$ cat config.mk
export PLATFORM = ihp-sg13g2
export DESIGN_NAME = imem_load_ctrl
export DESIGN_NICKNAME = d
export VERILOG_FILES = /design/src/rtl/imem_load_ctrl.sv
export SDC_FILE = /design/constraint.sdc
export NUM_CORES = 1
export LEC_CHECK = 0
export ABC_AREA = 1
export BUFFER_PORTS_ARGS = -buffer_cell sg13g2_buf_2
export CORE_MARGIN = 22
export CORE_UTILIZATION = 48
export CTS_CLUSTER_DIAMETER = 60
export CTS_CLUSTER_SIZE = 7
export DETAILED_ROUTE_END_ITERATION = 16
export HOLD_SLACK_MARGIN = 0.15
export PLACE_DENSITY = 0.8
export SLEW_MARGIN = 20
export SYNTH_ARGS = -nofsm -noshare
export SYNTH_HDL_FRONTEND = slang
export SYNTH_SLANG_ARGS = --single-unit
$ cat constraint.sdc
create_clock -name clk -period 1.5 [get_ports clk]
set_clock_uncertainty 0.05 [all_clocks]
set_input_delay 0.15 -clock clk [delete_from_list [all_inputs] [get_ports clk]]
set_output_delay 0.15 -clock clk [all_outputs]
set_load 0.01 [all_outputs]
$ cat src/rtl/imem_load_ctrl.sv
// Instruction-memory access controller: shares the bank address bus between fetch and a byte-serial loader.
// Fetch latency 1 cycle, pipelined; loader writes in the accept cycle. Fetch is stalled (refused) while loading.
// Loader is backpressured only outside LOAD; ld_valid gaps simply pause the counters.
module imem_load_ctrl #(
    parameter int DEPTH_W = 8
) (
    input  logic               clk,
    input  logic               rst_n,
    input  logic               load_start,
    input  logic [DEPTH_W:0]   load_len,
    input  logic               load_abort,
    input  logic               ld_valid,
    input  logic [7:0]         ld_byte,
    output logic               ld_ready,
    output logic               load_busy,
    output logic               load_done,
    output logic               load_err,
    input  logic               fetch_req,
    input  logic [31:0]        fetch_pc,
    output logic               fetch_valid,
    output logic [31:0]        fetch_instr,
    output logic               fetch_misalign,
    output logic               fetch_stall,
    output logic [DEPTH_W-1:0] bank_addr,
    output logic [3:0]         bank_we,
    output logic [7:0]         bank_wdata,
    input  logic [31:0]        bank_rdata
);

    typedef enum logic {IDLE, LOAD} state_t;

    localparam logic [DEPTH_W:0] MAX_LEN = {1'b1, {DEPTH_W{1'b0}}};

    state_t           state_q, state_d;
    logic [DEPTH_W:0] len_q, len_d;
    logic [DEPTH_W:0] word_q, word_d;
    logic [1:0]       lane_q, lane_d;
    logic             done_q, done_d;
    logic             err_q, err_d;
    logic             fvalid_q, fvalid_d;
    logic [31:0]      finstr_q, finstr_d;
    logic             fmis_q, fmis_d;

    // Only the word-address bits of the PC select a bank entry; the rest wrap.
    logic unused_pc_hi;
    assign unused_pc_hi = ^fetch_pc[31:DEPTH_W+2];

    assign bank_wdata     = ld_byte;
    assign load_done      = done_q;
    assign load_err       = err_q;
    assign fetch_valid    = fvalid_q;
    assign fetch_instr    = finstr_q;
    assign fetch_misalign = fmis_q;

    always_comb begin
        state_d     = state_q;
        len_d       = len_q;
        word_d      = word_q;
        lane_d      = lane_q;
        done_d      = 1'b0;
        err_d       = 1'b0;
        fvalid_d    = 1'b0;
        finstr_d    = finstr_q;
        fmis_d      = fmis_q;
        ld_ready    = 1'b0;
        load_busy   = 1'b0;
        fetch_stall = 1'b0;
        bank_we     = 4'b0000;
        bank_addr   = fetch_pc[DEPTH_W+1:2];

        case (state_q)
            IDLE: begin
                if (fetch_req) begin
                    fvalid_d = 1'b1;
                    finstr_d = bank_rdata;
                    fmis_d   = |fetch_pc[1:0];
                end
                if (load_start) begin
                    if (load_len == '0) begin
                        done_d = 1'b1;
                    end else begin
                        state_d = LOAD;
                        len_d   = (load_len > MAX_LEN) ? MAX_LEN : load_len;
                        word_d  = '0;
                        lane_d  = 2'd0;
                    end
                end
            end
            LOAD: begin
                ld_ready    = 1'b1;
                load_busy   = 1'b1;
                fetch_stall = fetch_req;
                bank_addr   = word_q[DEPTH_W-1:0];
                if (ld_valid) begin
                    bank_we = 4'(1) << lane_q;
                    lane_d  = lane_q + 2'd1;
                    if (lane_q == 2'd3) begin
                        word_d = word_q + 1'b1;
                        if (word_q == len_q - 1'b1) begin
                            state_d = IDLE;
                            done_d  = 1'b1;
                        end
                    end
                end
                // Abort wins over a coincident completion; the accepted byte is still written.
                if (load_abort) begin
                    state_d = IDLE;
                    err_d   = 1'b1;
                    done_d  = 1'b0;
                end
            end
            default: state_d = IDLE;
        endcase
    end

    always_ff @(posedge clk or negedge rst_n) begin
        if (!rst_n) begin
            state_q  <= IDLE;
            len_q    <= '0;
            word_q   <= '0;
            lane_q   <= 2'd0;
            done_q   <= 1'b0;
            err_q    <= 1'b0;
            fvalid_q <= 1'b0;
            finstr_q <= '0;
            fmis_q   <= 1'b0;
        end else begin
            state_q  <= state_d;
            len_q    <= len_d;
            word_q   <= word_d;
            lane_q   <= lane_d;
            done_q   <= done_d;
            err_q    <= err_d;
            fvalid_q <= fvalid_d;
            finstr_q <= finstr_d;
            fmis_q   <= fmis_d;
        end
    end

endmodule
==> Implementation_results.wiki, run 1 <==
{| class="wikitable"
! Metric !! Value
|-
| Fraction of layout instances using a drive strength above 1 || 0.3276
|-
| Kind of capture point of the worst setup path || output pin
|-
| Crit path buffers/inverters || 4
|-
| Final TNS setup || 0 ns
|-
| Setup crit start || state_q
|-
| Cell area after synthesis || 4930 um^2
|-
| Leading cell types by total area after synthesis || dfrbpq_1 (57%), mux2_1 (12%), nand2_1 (5.6%)
|-
| # nets final || roughly 550
|-
| Via count of the first global-routing pass || 2655
|-
| Antenna viol nets, final || 0
|-
| Peak VDD IR || a little under 7000 uV
|-
| Crit path largest cell delay || 0.24 ns
|-
| Slew @ Worst Pin || 0.2546 ns
|-
| DRC viols || 0
|-
| Core area || 9907 um^2
|-
| Chip width || roughly 150 um
|-
| Hold path startpoint || ld_byte[1]
|-
| Data required time of the worst path || ~1.3 ns
|-
| Die Y-Extent || 145.3 um
|-
| Kind of cell adding the most delay to the critical path || buffers and inverters
|-
| Total count of max-transition violations in the final report || 0
|-
| Worst Setup Start Kind || flip-flop
|-
| Ports || 146
|-
| Dominant synthesized flop cell || dfrbpq_1
|-
| Total routed wire length on the Metal2 layer || 7497 um
|-
| Library cell with the largest summed area after synthesis || dfrbpq_1
|-
| Area growth, synth to finish || 47.33%
|-
| Achievable Freq || 0.7105 GHz
|-
| Total number of yosys warnings || 1
|-
| TritonCTS clock tree || built
|-
| HPWL reported at the end of detailed placement || 9087 um
|-
| Wire length of the first global-routing pass || just over 20000 um
|-
| Clock input transition at the sequential cells of the worst setup and hold paths || 0.03 ns
|-
| Maximum number of pins on one net before global-route repair || 17
|-
| First-pass DRT Iterations || 4
|-
| Clk sink count || 57
|-
| Global-route usage over all layers || 0.09084
|-
| CP Cell Sequence || buf_1 > buf_2 > buf_1 > a21oi_1 > buf_2
|-
| Via count || 2670
|-
| Detailed router's first-iteration violation count || 185
|-
| Fraction of the mapped netlist area in compound gates || 0.06735
|-
| Pre-CTS setup slack || 0.2222 ns
|-
| Cells after Synth || 273
|-
| Post-DR wirelength/cell || around 30 um
|-
| Fraction of power spent switching nets || 0.2221
|-
| Post-synthesis share of cell area spent on xor and xnor gates || 0.02944
|-
| Flop pwr share || 0.533
|-
| Input/output buffers || 107
|-
| Highest fanout seen on the critical path || 8
|-
| Yosys top cell area share || 0.5664
|-
| Via count normalized by instance count || approximately 5.8
|-
| Final setup fails || 0
|-
| Net Switching || approximately 1.1 mW
|-
| Initial standard-cell utilization of the core || 0.4976
|-
| Worst slew margin || 0.8985
|-
| Period utilization || 0.9383
|-
| Die ar. || 21120 um^2
|-
| Final global-route overflow total || 0
|-
| Synthesized flop and latch total || 57
|-
| Post-synth cell types || 25
|-
| Insertion delay of the later-clocked pin in the worst-skew pair || roughly 0.32 ns
|-
| Weighted congestion reported at the end of routability-driven placement || 0.5949
|-
| Final routed wirelength across all metal layers || around 14000 um
|-
| Post-synthesis simple-gate area fraction || 0.1597
|-
| Count of final hold-check violations || 0
|-
| Total number of H-tree levels || 4
|-
| Post-placement cell area || 5966 um^2
|-
| Logic gate share of total power || 0.198
|-
| Fraction of synthesized area in multiplexers || 0.1178
|-
| RSZ-0062 raised after global routing || no
|-
| Post-route setup slack || between 0.09 and 0.1 ns
|-
| Number of max-fanout violations in the final report || 1
|-
| Number of clock buffers inserted by TritonCTS || 17
|-
| Number of antenna repair diodes || 0
|-
| Minimum clock period || 1.407 ns
|-
| Worst path slowest cell || dfrbpq_2
|-
| Maximum capacitance violations || 0
|-
| Power density cells || 656.8 nW/um^2
|-
| Outcome || complete, but fails checks
|-
| Share of total power in the clock network || 0.269
|-
| Antenna violations before repair || 0
|-
| Routed length on Metal3 || 5678 um
|-
| Tapcell count || 0
|-
| Most numerous cell in the Yosys netlist || dfrbpq_1
|-
| Internal Pwr Total || 3.710 mW
|-
| Clock tree buffer depth || 2
|-
| Class of the tightest hold or removal check || primary input to output pin
|-
| Register area share after synthesis || 0.5664
|-
| Synthesized area per cell || 18.06 um^2
|-
| Fill count || 391
|-
| Startpoint-to-endpoint class of the critical path || flip-flop to output pin
|-
| Combinational family with the most area after synthesis || simple AND/OR/NAND/NOR gates
|-
| Library cell used as clock root buffer || buf_4
|-
| Post-layout instance area || 7263 um^2
|-
| Leakage || 239.3 nW
|-
| Critical Path AT || between 1 and 1.5 ns
|-
| # rows || 26
|-
| Top cells by count, synth || dfrbpq_1 (57), nand2_1 (38), mux2_1 (32)
|-
| Worst reg2reg path startpoint || state_q
|-
| Failing checks || fanout limit
|-
| Post-synthesis net count || 360
|-
| Metal4 routed wirelength || 792 um
|}
[worst reg2reg max path: stages, from the launching register on]
cell and delay [ns]:
dfrbpq_2 0.23, inv_1 0.13, nand2_2 0.16, inv_1 0.14, o21ai_1 0.09, o21ai_1 0.08, dlygate4sd3_1 0.41
[per-layer routing]
metal | vias to the layer above | track usage | share of wire
Metal1 | 1318 | - | -
Metal2 | 1251 | 0.2453 | 0.54
Metal3 | 99 | 0.1294 | 0.41
Metal4 | 2 | 0.003707 | 0.057
Metal5 | - | 0 | 0.00036
[power groups by stage]
stage	clock network [mW]	registers (mW)	logic [mW]
CTS	1.29	2.53	0.911
detailed placement	0	2.54	0.812
global placement	0	2.53	0.798
global route	1.36	2.56	1.02
finish	1.28	2.54	0.945
floorplan	0	2.56	0.404
[cells in the final DEF (no fill, tap or decap), types with 6 or more instances in the layout]
master         count
inv_1             36
a21oi_1           14
dfrbpq_1          55
buf_2            111
nor2_2             6
o21ai_1           20
xnor2_1            9
mux2_1            32
nand2_2            8
nand2_1           37
buf_1             19
nor2_1            17
dlygate4sd3_1     51
nand3_1            9
buf_8             17
[final timing paths]
check,endpoint,slack [ns],cells after the start
worst max-delay path,bank_addr[6],0.09,5
worst min-delay path,bank_wdata[1],0.25,0
worst max register to register,fetch_misalign,0.10,6
worst min register to register,fetch_instr[22],0.27,1
max in group asynchronous,fetch_instr[15],0.53,4
min in group asynchronous,fetch_instr[22],0.37,2
[logic make-up (layout without fill, tap and decap cells)]
logic type,after synthesis,count (layout)
mux,32,32
buf+inv,47,238
compound gates,36,36
flops,57,57
simple gates,91,91
xor+xnor,10,10
[stage by stage]
step                        util  hold WS [ns]  power [mW]  cells
after CTS                 0.7299        0.2500       4.730    461
after floorplan                -        0.1831       2.963    273
after detailed placement  0.6022        0.2495       3.352    386
after global routing      0.7332        0.2501       4.943    464
after global placement    0.6022        0.2428       3.324    386
final                     0.7332        0.2500       4.770    464
[repair_timing]
item | 4_1_cts | 5_1_grt
hold buffers | 51 | 0
setup buffers | 0 | 3
setup endpoints to repair | 3 | 10
hold endpoints to repair | 51 | 0
resized for setup | 1 | 4
pin swaps | 0 | 1
gates cloned | 0 | 0
[sequential cells by signal, indices dropped and copies added, names as in the netlist]
register,count
load_done,1
fetch_misalign,1
fetch_instr,32
len_q,9
lane_q,2
word_q,9
load_err,1
fetch_valid,1
state_q,1
[area by class of cell]
cell class	instances	area, um^2	share of cell area
Clock buffer	17	391.9	0.05396
Clock inverter	7	38.10	0.005246
Inverter	32	183.3	0.02523
Multi-Input combinational cell	169	1853	0.2551
Sequential cell	57	2796	0.3850
Timing Repair Buffer	182	2001	0.2755
Note: power is estimated with default switching activity, not from simulation.
==> run 2: changes to the inputs <==
- ABC_AREA: 1 -> default
==> run 2 against run 1 <==
The flow still finishes with violations (fanout limit); final area is 0.15% higher; clock power hardly changed; via count is 10% lower; critical endpoint is now fetch_misalign; sequential power hardly changed; sequential share of layout area is 0.11 points lower; critical path type is now primary input to flip-flop; die area is 0.18% higher; flip-flop and latch count stayed put; count of clock-buffer cells in the layout stayed put; total power is 2.7% lower; area after synthesis is 0.26% higher.
==> Implementation_results.wiki, run 2 <==
{| class="wikitable"
! Metric !! Value
|-
| Synthesized flop and latch total || 57
|-
| Tapcell count || 0
|-
| Maximum capacitance violations || 0
|-
| Highest fanout seen on the critical path || 8
|-
| Power density cells || 638.3 nW/um^2
|-
| # rows || 26
|-
| Total count of max-transition violations in the final report || 0
|-
| Antenna viol nets, final || 0
|-
| First-pass DRT Iterations || 4
|-
| Critical Path AT || between 1.5 and 2 ns
|-
| Startpoint-to-endpoint class of the critical path || primary input to flip-flop
|-
| Worst min-delay path endpoint || word_q[8]
|-
| Cell area after synthesis || ~5000 um^2
|-
| Die Y-Extent || around 150 um
|-
| Weighted congestion reported at the end of routability-driven placement || 0.6036
|-
| Data required time of the worst path || 1.64 ns
|-
| Number of max-fanout violations in the final report || 1
|-
| Slew @ Worst Pin || 0.2534 ns
|-
| Pre-CTS setup slack || 0.1951 ns
|-
| Final setup fails || 0
|-
| Number of flip-flops in the largest register || 32
|-
| Maximum number of pins on one net before global-route repair || 17
|-
| Final TNS setup || 0 ns
|-
| Post-DR wirelength/cell || roughly 30 um
|-
| Post-route setup slack || between 0.1 and 0.15 ns
|-
| RSZ-0062 raised after global routing || no
|-
| Kind of cell adding the most delay to the critical path || buffers and inverters
|-
| Via count || 2403
|-
| DRC viols || 0
|-
| Achievable Freq || 0.7301 GHz
|-
| Most common cell after layout, fill and taps aside || buf_2
|-
| Post-synthesis net count || 328
|-
| Antenna violations before repair || 0
|-
| Number of clock buffers inserted by TritonCTS || 17
|-
| Clock input transition at the sequential cells of the worst setup and hold paths || 0.03 ns
|-
| Leakage || 242.7 nW
|-
| Outcome || complete, but fails checks
|-
| Ports || roughly 150
|-
| Cells after Synth || 241
|-
| Reg2reg setup slack || about 0.20 ns
|-
| Via count of the first global-routing pass || 2539
|-
| Fraction of layout instances using a drive strength above 1 || 0.3056
|-
| # nets final || 514
|-
| Worst Setup Start Kind || primary input
|-
| Top cells by count, synth || dfrbpq_1 (57), mux2_1 (44), buf_1 (17), o21ai_1 (17), nor2_1 (16)
|-
| Minimum clock period || 1.370 ns
|-
| Insertion delay of the later-clocked pin in the worst-skew pair || 0.32 ns
|-
| Core area || ~10000 um^2
|-
| HPWL reported at the end of detailed placement || 8565 um
|-
| Post-CTS setup buffer count || 0
|-
| Chip width || 145.5 um
|-
| Yosys top cell area share || 0.5650
|-
| Hold path startpoint || load_start
|-
| Final global-route overflow total || 0
|-
| Global-route usage over all layers || 0.08350
|-
| Destination of the worst register-to-register timing path || state_q
|-
| CP Cell Sequence || dlygate4sd3_1 > buf_2 > nor2b_1 > buf_1 > buf_2 > o21ai_1 > dlygate4sd3_1 > o21ai_1
|-
| Final routed wirelength across all metal layers || 12770 um
|-
| Class of the tightest hold or removal check || primary input to flip-flop
|-
| Crit path largest cell delay || 0.38 ns
|-
| Input/output buffers || between 100 and 150
|-
| Total number of H-tree levels || 4
|-
| Die ar. || 21160 um^2
|-
| Total number of yosys warnings || 1
|-
| TritonCTS clock tree || built
|-
| Library cell used as clock root buffer || buf_4
|-
| Clk sink count || 57
|-
| Period utilization || 0.9132
|-
| Most numerous cell in the Yosys netlist || dfrbpq_1
|-
| Register area share after synthesis || 0.5650
|-
| Wire length of the first global-routing pass || 19120 um
|-
| Library cell with the largest summed area after synthesis || dfrbpq_1
|-
| Via count normalized by instance count || 5.563
|-
| Initial standard-cell utilization of the core || 0.4965
|-
| Clock tree buffer depth || 2
|-
| Kind of capture point of the worst setup path || flip-flop
|-
| Crit path buffers/inverters || 5
|-
| Worst path slowest cell || dlygate4sd3_1
|-
| Area growth, synth to finish || 47.17%
|-
| Synthesized area per cell || between 20 and 25 um^2
|-
| Number of antenna repair diodes || 0
|-
| Most used cells in the layout excluding fill and tap cells || buf_2 (112), dfrbpq_1 (57), dlygate4sd3_1 (56), mux2_1 (44), buf_1 (18)
|-
| Count of final hold-check violations || 0
|-
| Post-synth cell types || 26
|-
| Worst reg2reg path startpoint || len_q[0]
|-
| Peak VDD IR || 4549 uV
|-
| Hold Path Stages || 4
|-
| Detailed router's first-iteration violation count || 146
|-
| Leading cell types by total area after synthesis || dfrbpq_1 (56%), mux2_1 (16%), o21ai_1 (3.1%)
|-
| Reg2reg path depth || 6
|-
| Failing checks || fanout limit
|-
| Worst slew margin || 0.8989
|-
| Dominant synthesized flop cell || dfrbpq_1
|}
run 2: cell types whose count changed after synthesis, sizes merged, moves of 4 or more:
cell,delta
nor2,-7
buf,+4
a21oi,-13
mux2,+12
and2,+4
nand4,+5
nand2b,+9
inv,-28
nand2,-30
and4,+4
xor2,+6
run 2: kinds of logic (layout without fill, tap and decap cells):
kind of cell / Yosys count / in the layout / synth area share
AND/OR/NAND/NOR: 82 / 82 / 0.1524
flip-flops: 57 / 57 / 0.5650
multiplexers: 44 / 44 / 0.1615
buffers and inverters: 23 / 214 / 0.03891
AO/OA/AOI/OAI: 19 / 19 / 0.03523
XOR/XNOR: 16 / 16 / 0.04699
run 2: where the power goes:
part | total (mW) | internal, mW | switching, mW
sequential | 2.52 | 2.39 | 0.130
combinational | 0.859 | 0.478 | 0.381
clock | 1.26 | 0.814 | 0.450
total | 4.64 | 3.68 | 0.961
run 2: how the worst max path moves through the flow:
stage	start	end	slack [ns]	depth (start not counted)
final	fetch_req	fetch_misalign	0.13	8
after global routing	state_q	bank_addr[6]	0.05	4
after CTS	state_q	bank_addr[4]	0.03	4
after detailed placement	len_q[0]	state_q	0.20	6
after global placement	len_q[0]	state_q	0.24	6
after floorplan	state_q	word_q[8]	0.20	8
run 2: routing by layer:
| layer | vias up | global-route usage | wire (um) | part of all wire |
|---|---|---|---|---|
| Metal1 | 1259 | - | - | - |
| Metal2 | 1097 | 0.2041 | 6778 | 0.53 |
| Metal3 | 47 | 0.1370 | 5780 | 0.45 |
| Metal4 | 0 | 0.0008722 | 210 | 0.016 |
| Metal5 | - | 0 | 0 | 0 |
run 2: timing repair:
item	in CTS	in global routing
gates resized for setup	0	3
hold endpoints to repair	54	0
setup endpoints to repair	0	8
hold buffers	56	0
run 2: cell type report:
class                   instances  area, um^2
repair buffers                186        2061
inverters                       4       21.77
fillers                       380        2680
flip-flops and latches         57        2792
clock inverters                 7       38.10
clock buffers                  17       391.9
multi-input cells             161        1969
run 2: worst min-delay path: stages:
cell	delay, ns
buf_2	0.06
nor2b_1	0.09
and2_1	0.13
nor2_1	0.07
run 2: stage by stage:
stage / area (um^2) / util / hold WS (ns) / power (mW) / std cells
final: 7274 / 0.7308 / 0.1837 / 4.643 / 432
after global routing: 7274 / 0.7308 / 0.1784 / 4.810 / 432
after CTS: 7259 / 0.7293 / 0.1503 / 4.610 / 432
after detailed placement: 5915 / 0.5942 / 0.2400 / 3.266 / 352
after global placement: 5915 / 0.5942 / 0.2397 / 3.242 / 352
after floorplan: 4942 / - / 0.1913 / 2.916 / 241
==> run 3: changes to the inputs <==
- REMOVE_ABC_BUFFERS: default -> 1
==> run 3 against run 2 <==
The flow still finishes with violations (fanout limit); maximum frequency down 2.6%; hold slack better by 0.0034 ns; flip-flop and latch count unchanged; largest power group unchanged; highest routed layer unchanged.
==> Implementation_results.wiki, run 3 (synthesized netlist as in run 2, its figures left out) <==
{| class="wikitable"
! Metric !! Value
|-
| Number of clock buffers inserted by TritonCTS || 17
|-
| TritonCTS clock tree || built
|-
| Final routed wirelength across all metal layers || ~13000 um
|-
| Number of flip-flops in the largest register || 32
|-
| HPWL reported at the end of detailed placement || between 8000 and 9000 um
|-
| Chip width || between 100 and 150 um
|-
| Global-route usage over all layers || 0.08350
|-
| Ports || 146
|-
| Clock input transition at the sequential cells of the worst setup and hold paths || 0.03 ns
|-
| Worst Setup Start Kind || flip-flop
|-
| Library cell used as clock root buffer || buf_4
|-
| Crit path buffers/inverters || 2
|-
| Layout Cells excl Fill || between 400 and 500
|-
| Post-DR wirelength/cell || between 20 and 30 um
|-
| Maximum capacitance violations || 0
|-
| Input/output buffers || 107
|-
| Core area || between 9000 and 10000 um^2
|-
| DRC viols || 0
|-
| Failing checks || fanout limit
|-
| Tapcell count || 0
|-
| RSZ-0062 raised after global routing || no
|-
| Most frequent CP cell || o21ai_1
|-
| Total design power || ~4.6 mW
|-
| Antenna viol nets, final || 0
|-
| Kind of capture point of the worst setup path || flip-flop
|-
| Via count of the first global-routing pass || 2474
|-
| Post-placement cell area || slightly below 6000 um^2
|-
| Die Y-Extent || ~150 um
|-
| Clock tree buffer depth || 2
|-
| Slew @ Worst Pin || between 0.3 and 0.4 ns
|-
| Class of the tightest hold or removal check || primary input to flip-flop
|-
| Highest fanout seen on the critical path || 8
|-
| Maximum number of pins on one net before global-route repair || 17
|-
| Kind of cell adding the most delay to the critical path || buffers and inverters
|-
| Total number of H-tree levels || 4
|-
| Startpoint-to-endpoint class of the critical path || flip-flop to flip-flop
|-
| Post-layout instance area || 7267 um^2
|-
| # nets final || a little over 500
|-
| Fill count || 389
|-
| Final setup fails || 0
|-
| Weighted congestion reported at the end of routability-driven placement || 0.6020
|-
| Wire length of the first global-routing pass || 18810 um
|-
| Period utilization || 0.9375
|-
| Worst path slowest cell || dlygate4sd3_1
|-
| Via count normalized by instance count || 5.486
|-
| Count of final hold-check violations || 0
|-
| Clk sink count || 57
|-
| Critical Path AT || 1.55 ns
|-
| # rows || 26
|-
| Worst slew margin || 0.8695
|-
| Util after Layout || 0.7300
|-
| Data required time of the worst path || 1.64 ns
|-
| Area occupied by registers || 2792 um^2
|-
| Insertion delay of the later-clocked pin in the worst-skew pair || about 0.33 ns
|-
| Initial standard-cell utilization of the core || 0.4965
|-
| Crit path largest cell delay || 0.42 ns
|-
| Via count || 2381
|-
| Area occupied by multi-input gates || 1958 um^2
|-
| Total count of max-transition violations in the final report || 0
|-
| Most used cells in the layout excluding fill and tap cells || buf_2 (111), dfrbpq_1 (57), dlygate4sd3_1 (55), mux2_1 (44), buf_1 (22)
|-
| Detailed router's first-iteration violation count || 96
|-
| Number of max-fanout violations in the final report || 1
|-
| Minimum clock period || ~1.4 ns
|-
| Area growth, synth to finish || 47.03%
|-
| Power density cells || 636.8 nW/um^2
|-
| Final global-route overflow total || 0
|-
| Min Hold Slack || 0.1870 ns
|-
| Achievable Freq || 0.7111 GHz
|-
| Outcome || complete, but fails checks
|-
| Die ar. || 21160 um^2
|-
| Peak VDD IR || about 5500 uV
|-
| Most common cell after layout, fill and taps aside || buf_2
|-
| Antenna violations before repair || 0
|-
| CP Cell Sequence || nor2b_1 > buf_1 > o21ai_1 > dlygate4sd3_1 > o21ai_1
|-
| Number of antenna repair diodes || 0
|-
| Leakage || 243.7 nW
|-
| Fraction of layout instances using a drive strength above 1 || 0.2995
|-
| Total instance count after detailed placement || 355
|-
| First-pass DRT Iterations || 4
|}
==> run 3: per-stage QoR <==
stage	worst slack, ns	TNS, ns
2_1_floorplan	-0.4947	-16.66
3_3_place_gp	0.2621	0
3_5_place_dp	0.2322	0
4_1_cts	0.05861	0
5_1_grt	0.02927	0
6_report	0.09378	0
==> run 3: final timing paths <==
| check | startpoint | to | slack (ns) | depth (start not counted) |
|---|---|---|---|---|
| worst min-delay path | fetch_req | fetch_valid | 0.19 | 3 |
| worst max-delay path | state_q | fetch_misalign | 0.09 | 5 |
| max in group asynchronous | rst_n | fetch_instr[24] | 0.51 | 4 |
| worst max register to register | state_q | fetch_misalign | 0.09 | 5 |
| worst min register to register | len_q[4] | len_q[4] | 0.26 | 2 |
| min in group asynchronous | rst_n | load_err | 0.37 | 2 |
==> run 3: metal layers <==
metal	routed length [um]	part of all wire	vias up	GRT usage
Metal5	0	0	-	0
Metal4	51	0.0040	0	0
Metal3	5527	0.44	18	0.1314
Metal2	7019	0.56	1106	0.2124
Metal1	-	-	1257	-
==> run 3: worst reg2reg max path: stages, from the launching register on <==
cell           delay [ns]
dfrbpq_1             0.20
nor2b_1              0.28
buf_1                0.19
o21ai_1              0.07
dlygate4sd3_1        0.42
o21ai_1              0.06
==> run 3: final cells by class <==
type / count / share of cell area
repair buffers: 188 / 0.2841
flip-flops and latches: 57 / 0.3843
clock buffers: 17 / 0.05393
inverters: 4 / 0.002996
multi-input cells: 161 / 0.2694
clock inverters: 7 / 0.005243
==> run 3: what timing repair did <==
action,in CTS,in global routing
resized for setup,0,1
hold endpoints to repair,51,0
setup buffers,0,0
hold buffers,56,0
setup endpoints to repair,0,5
==> run 3: power breakdown <==
part,internal (mW),switching (mW)
registers,2.39,0.123
clock network,0.815,0.450
logic,0.479,0.370
total,3.68,0.943
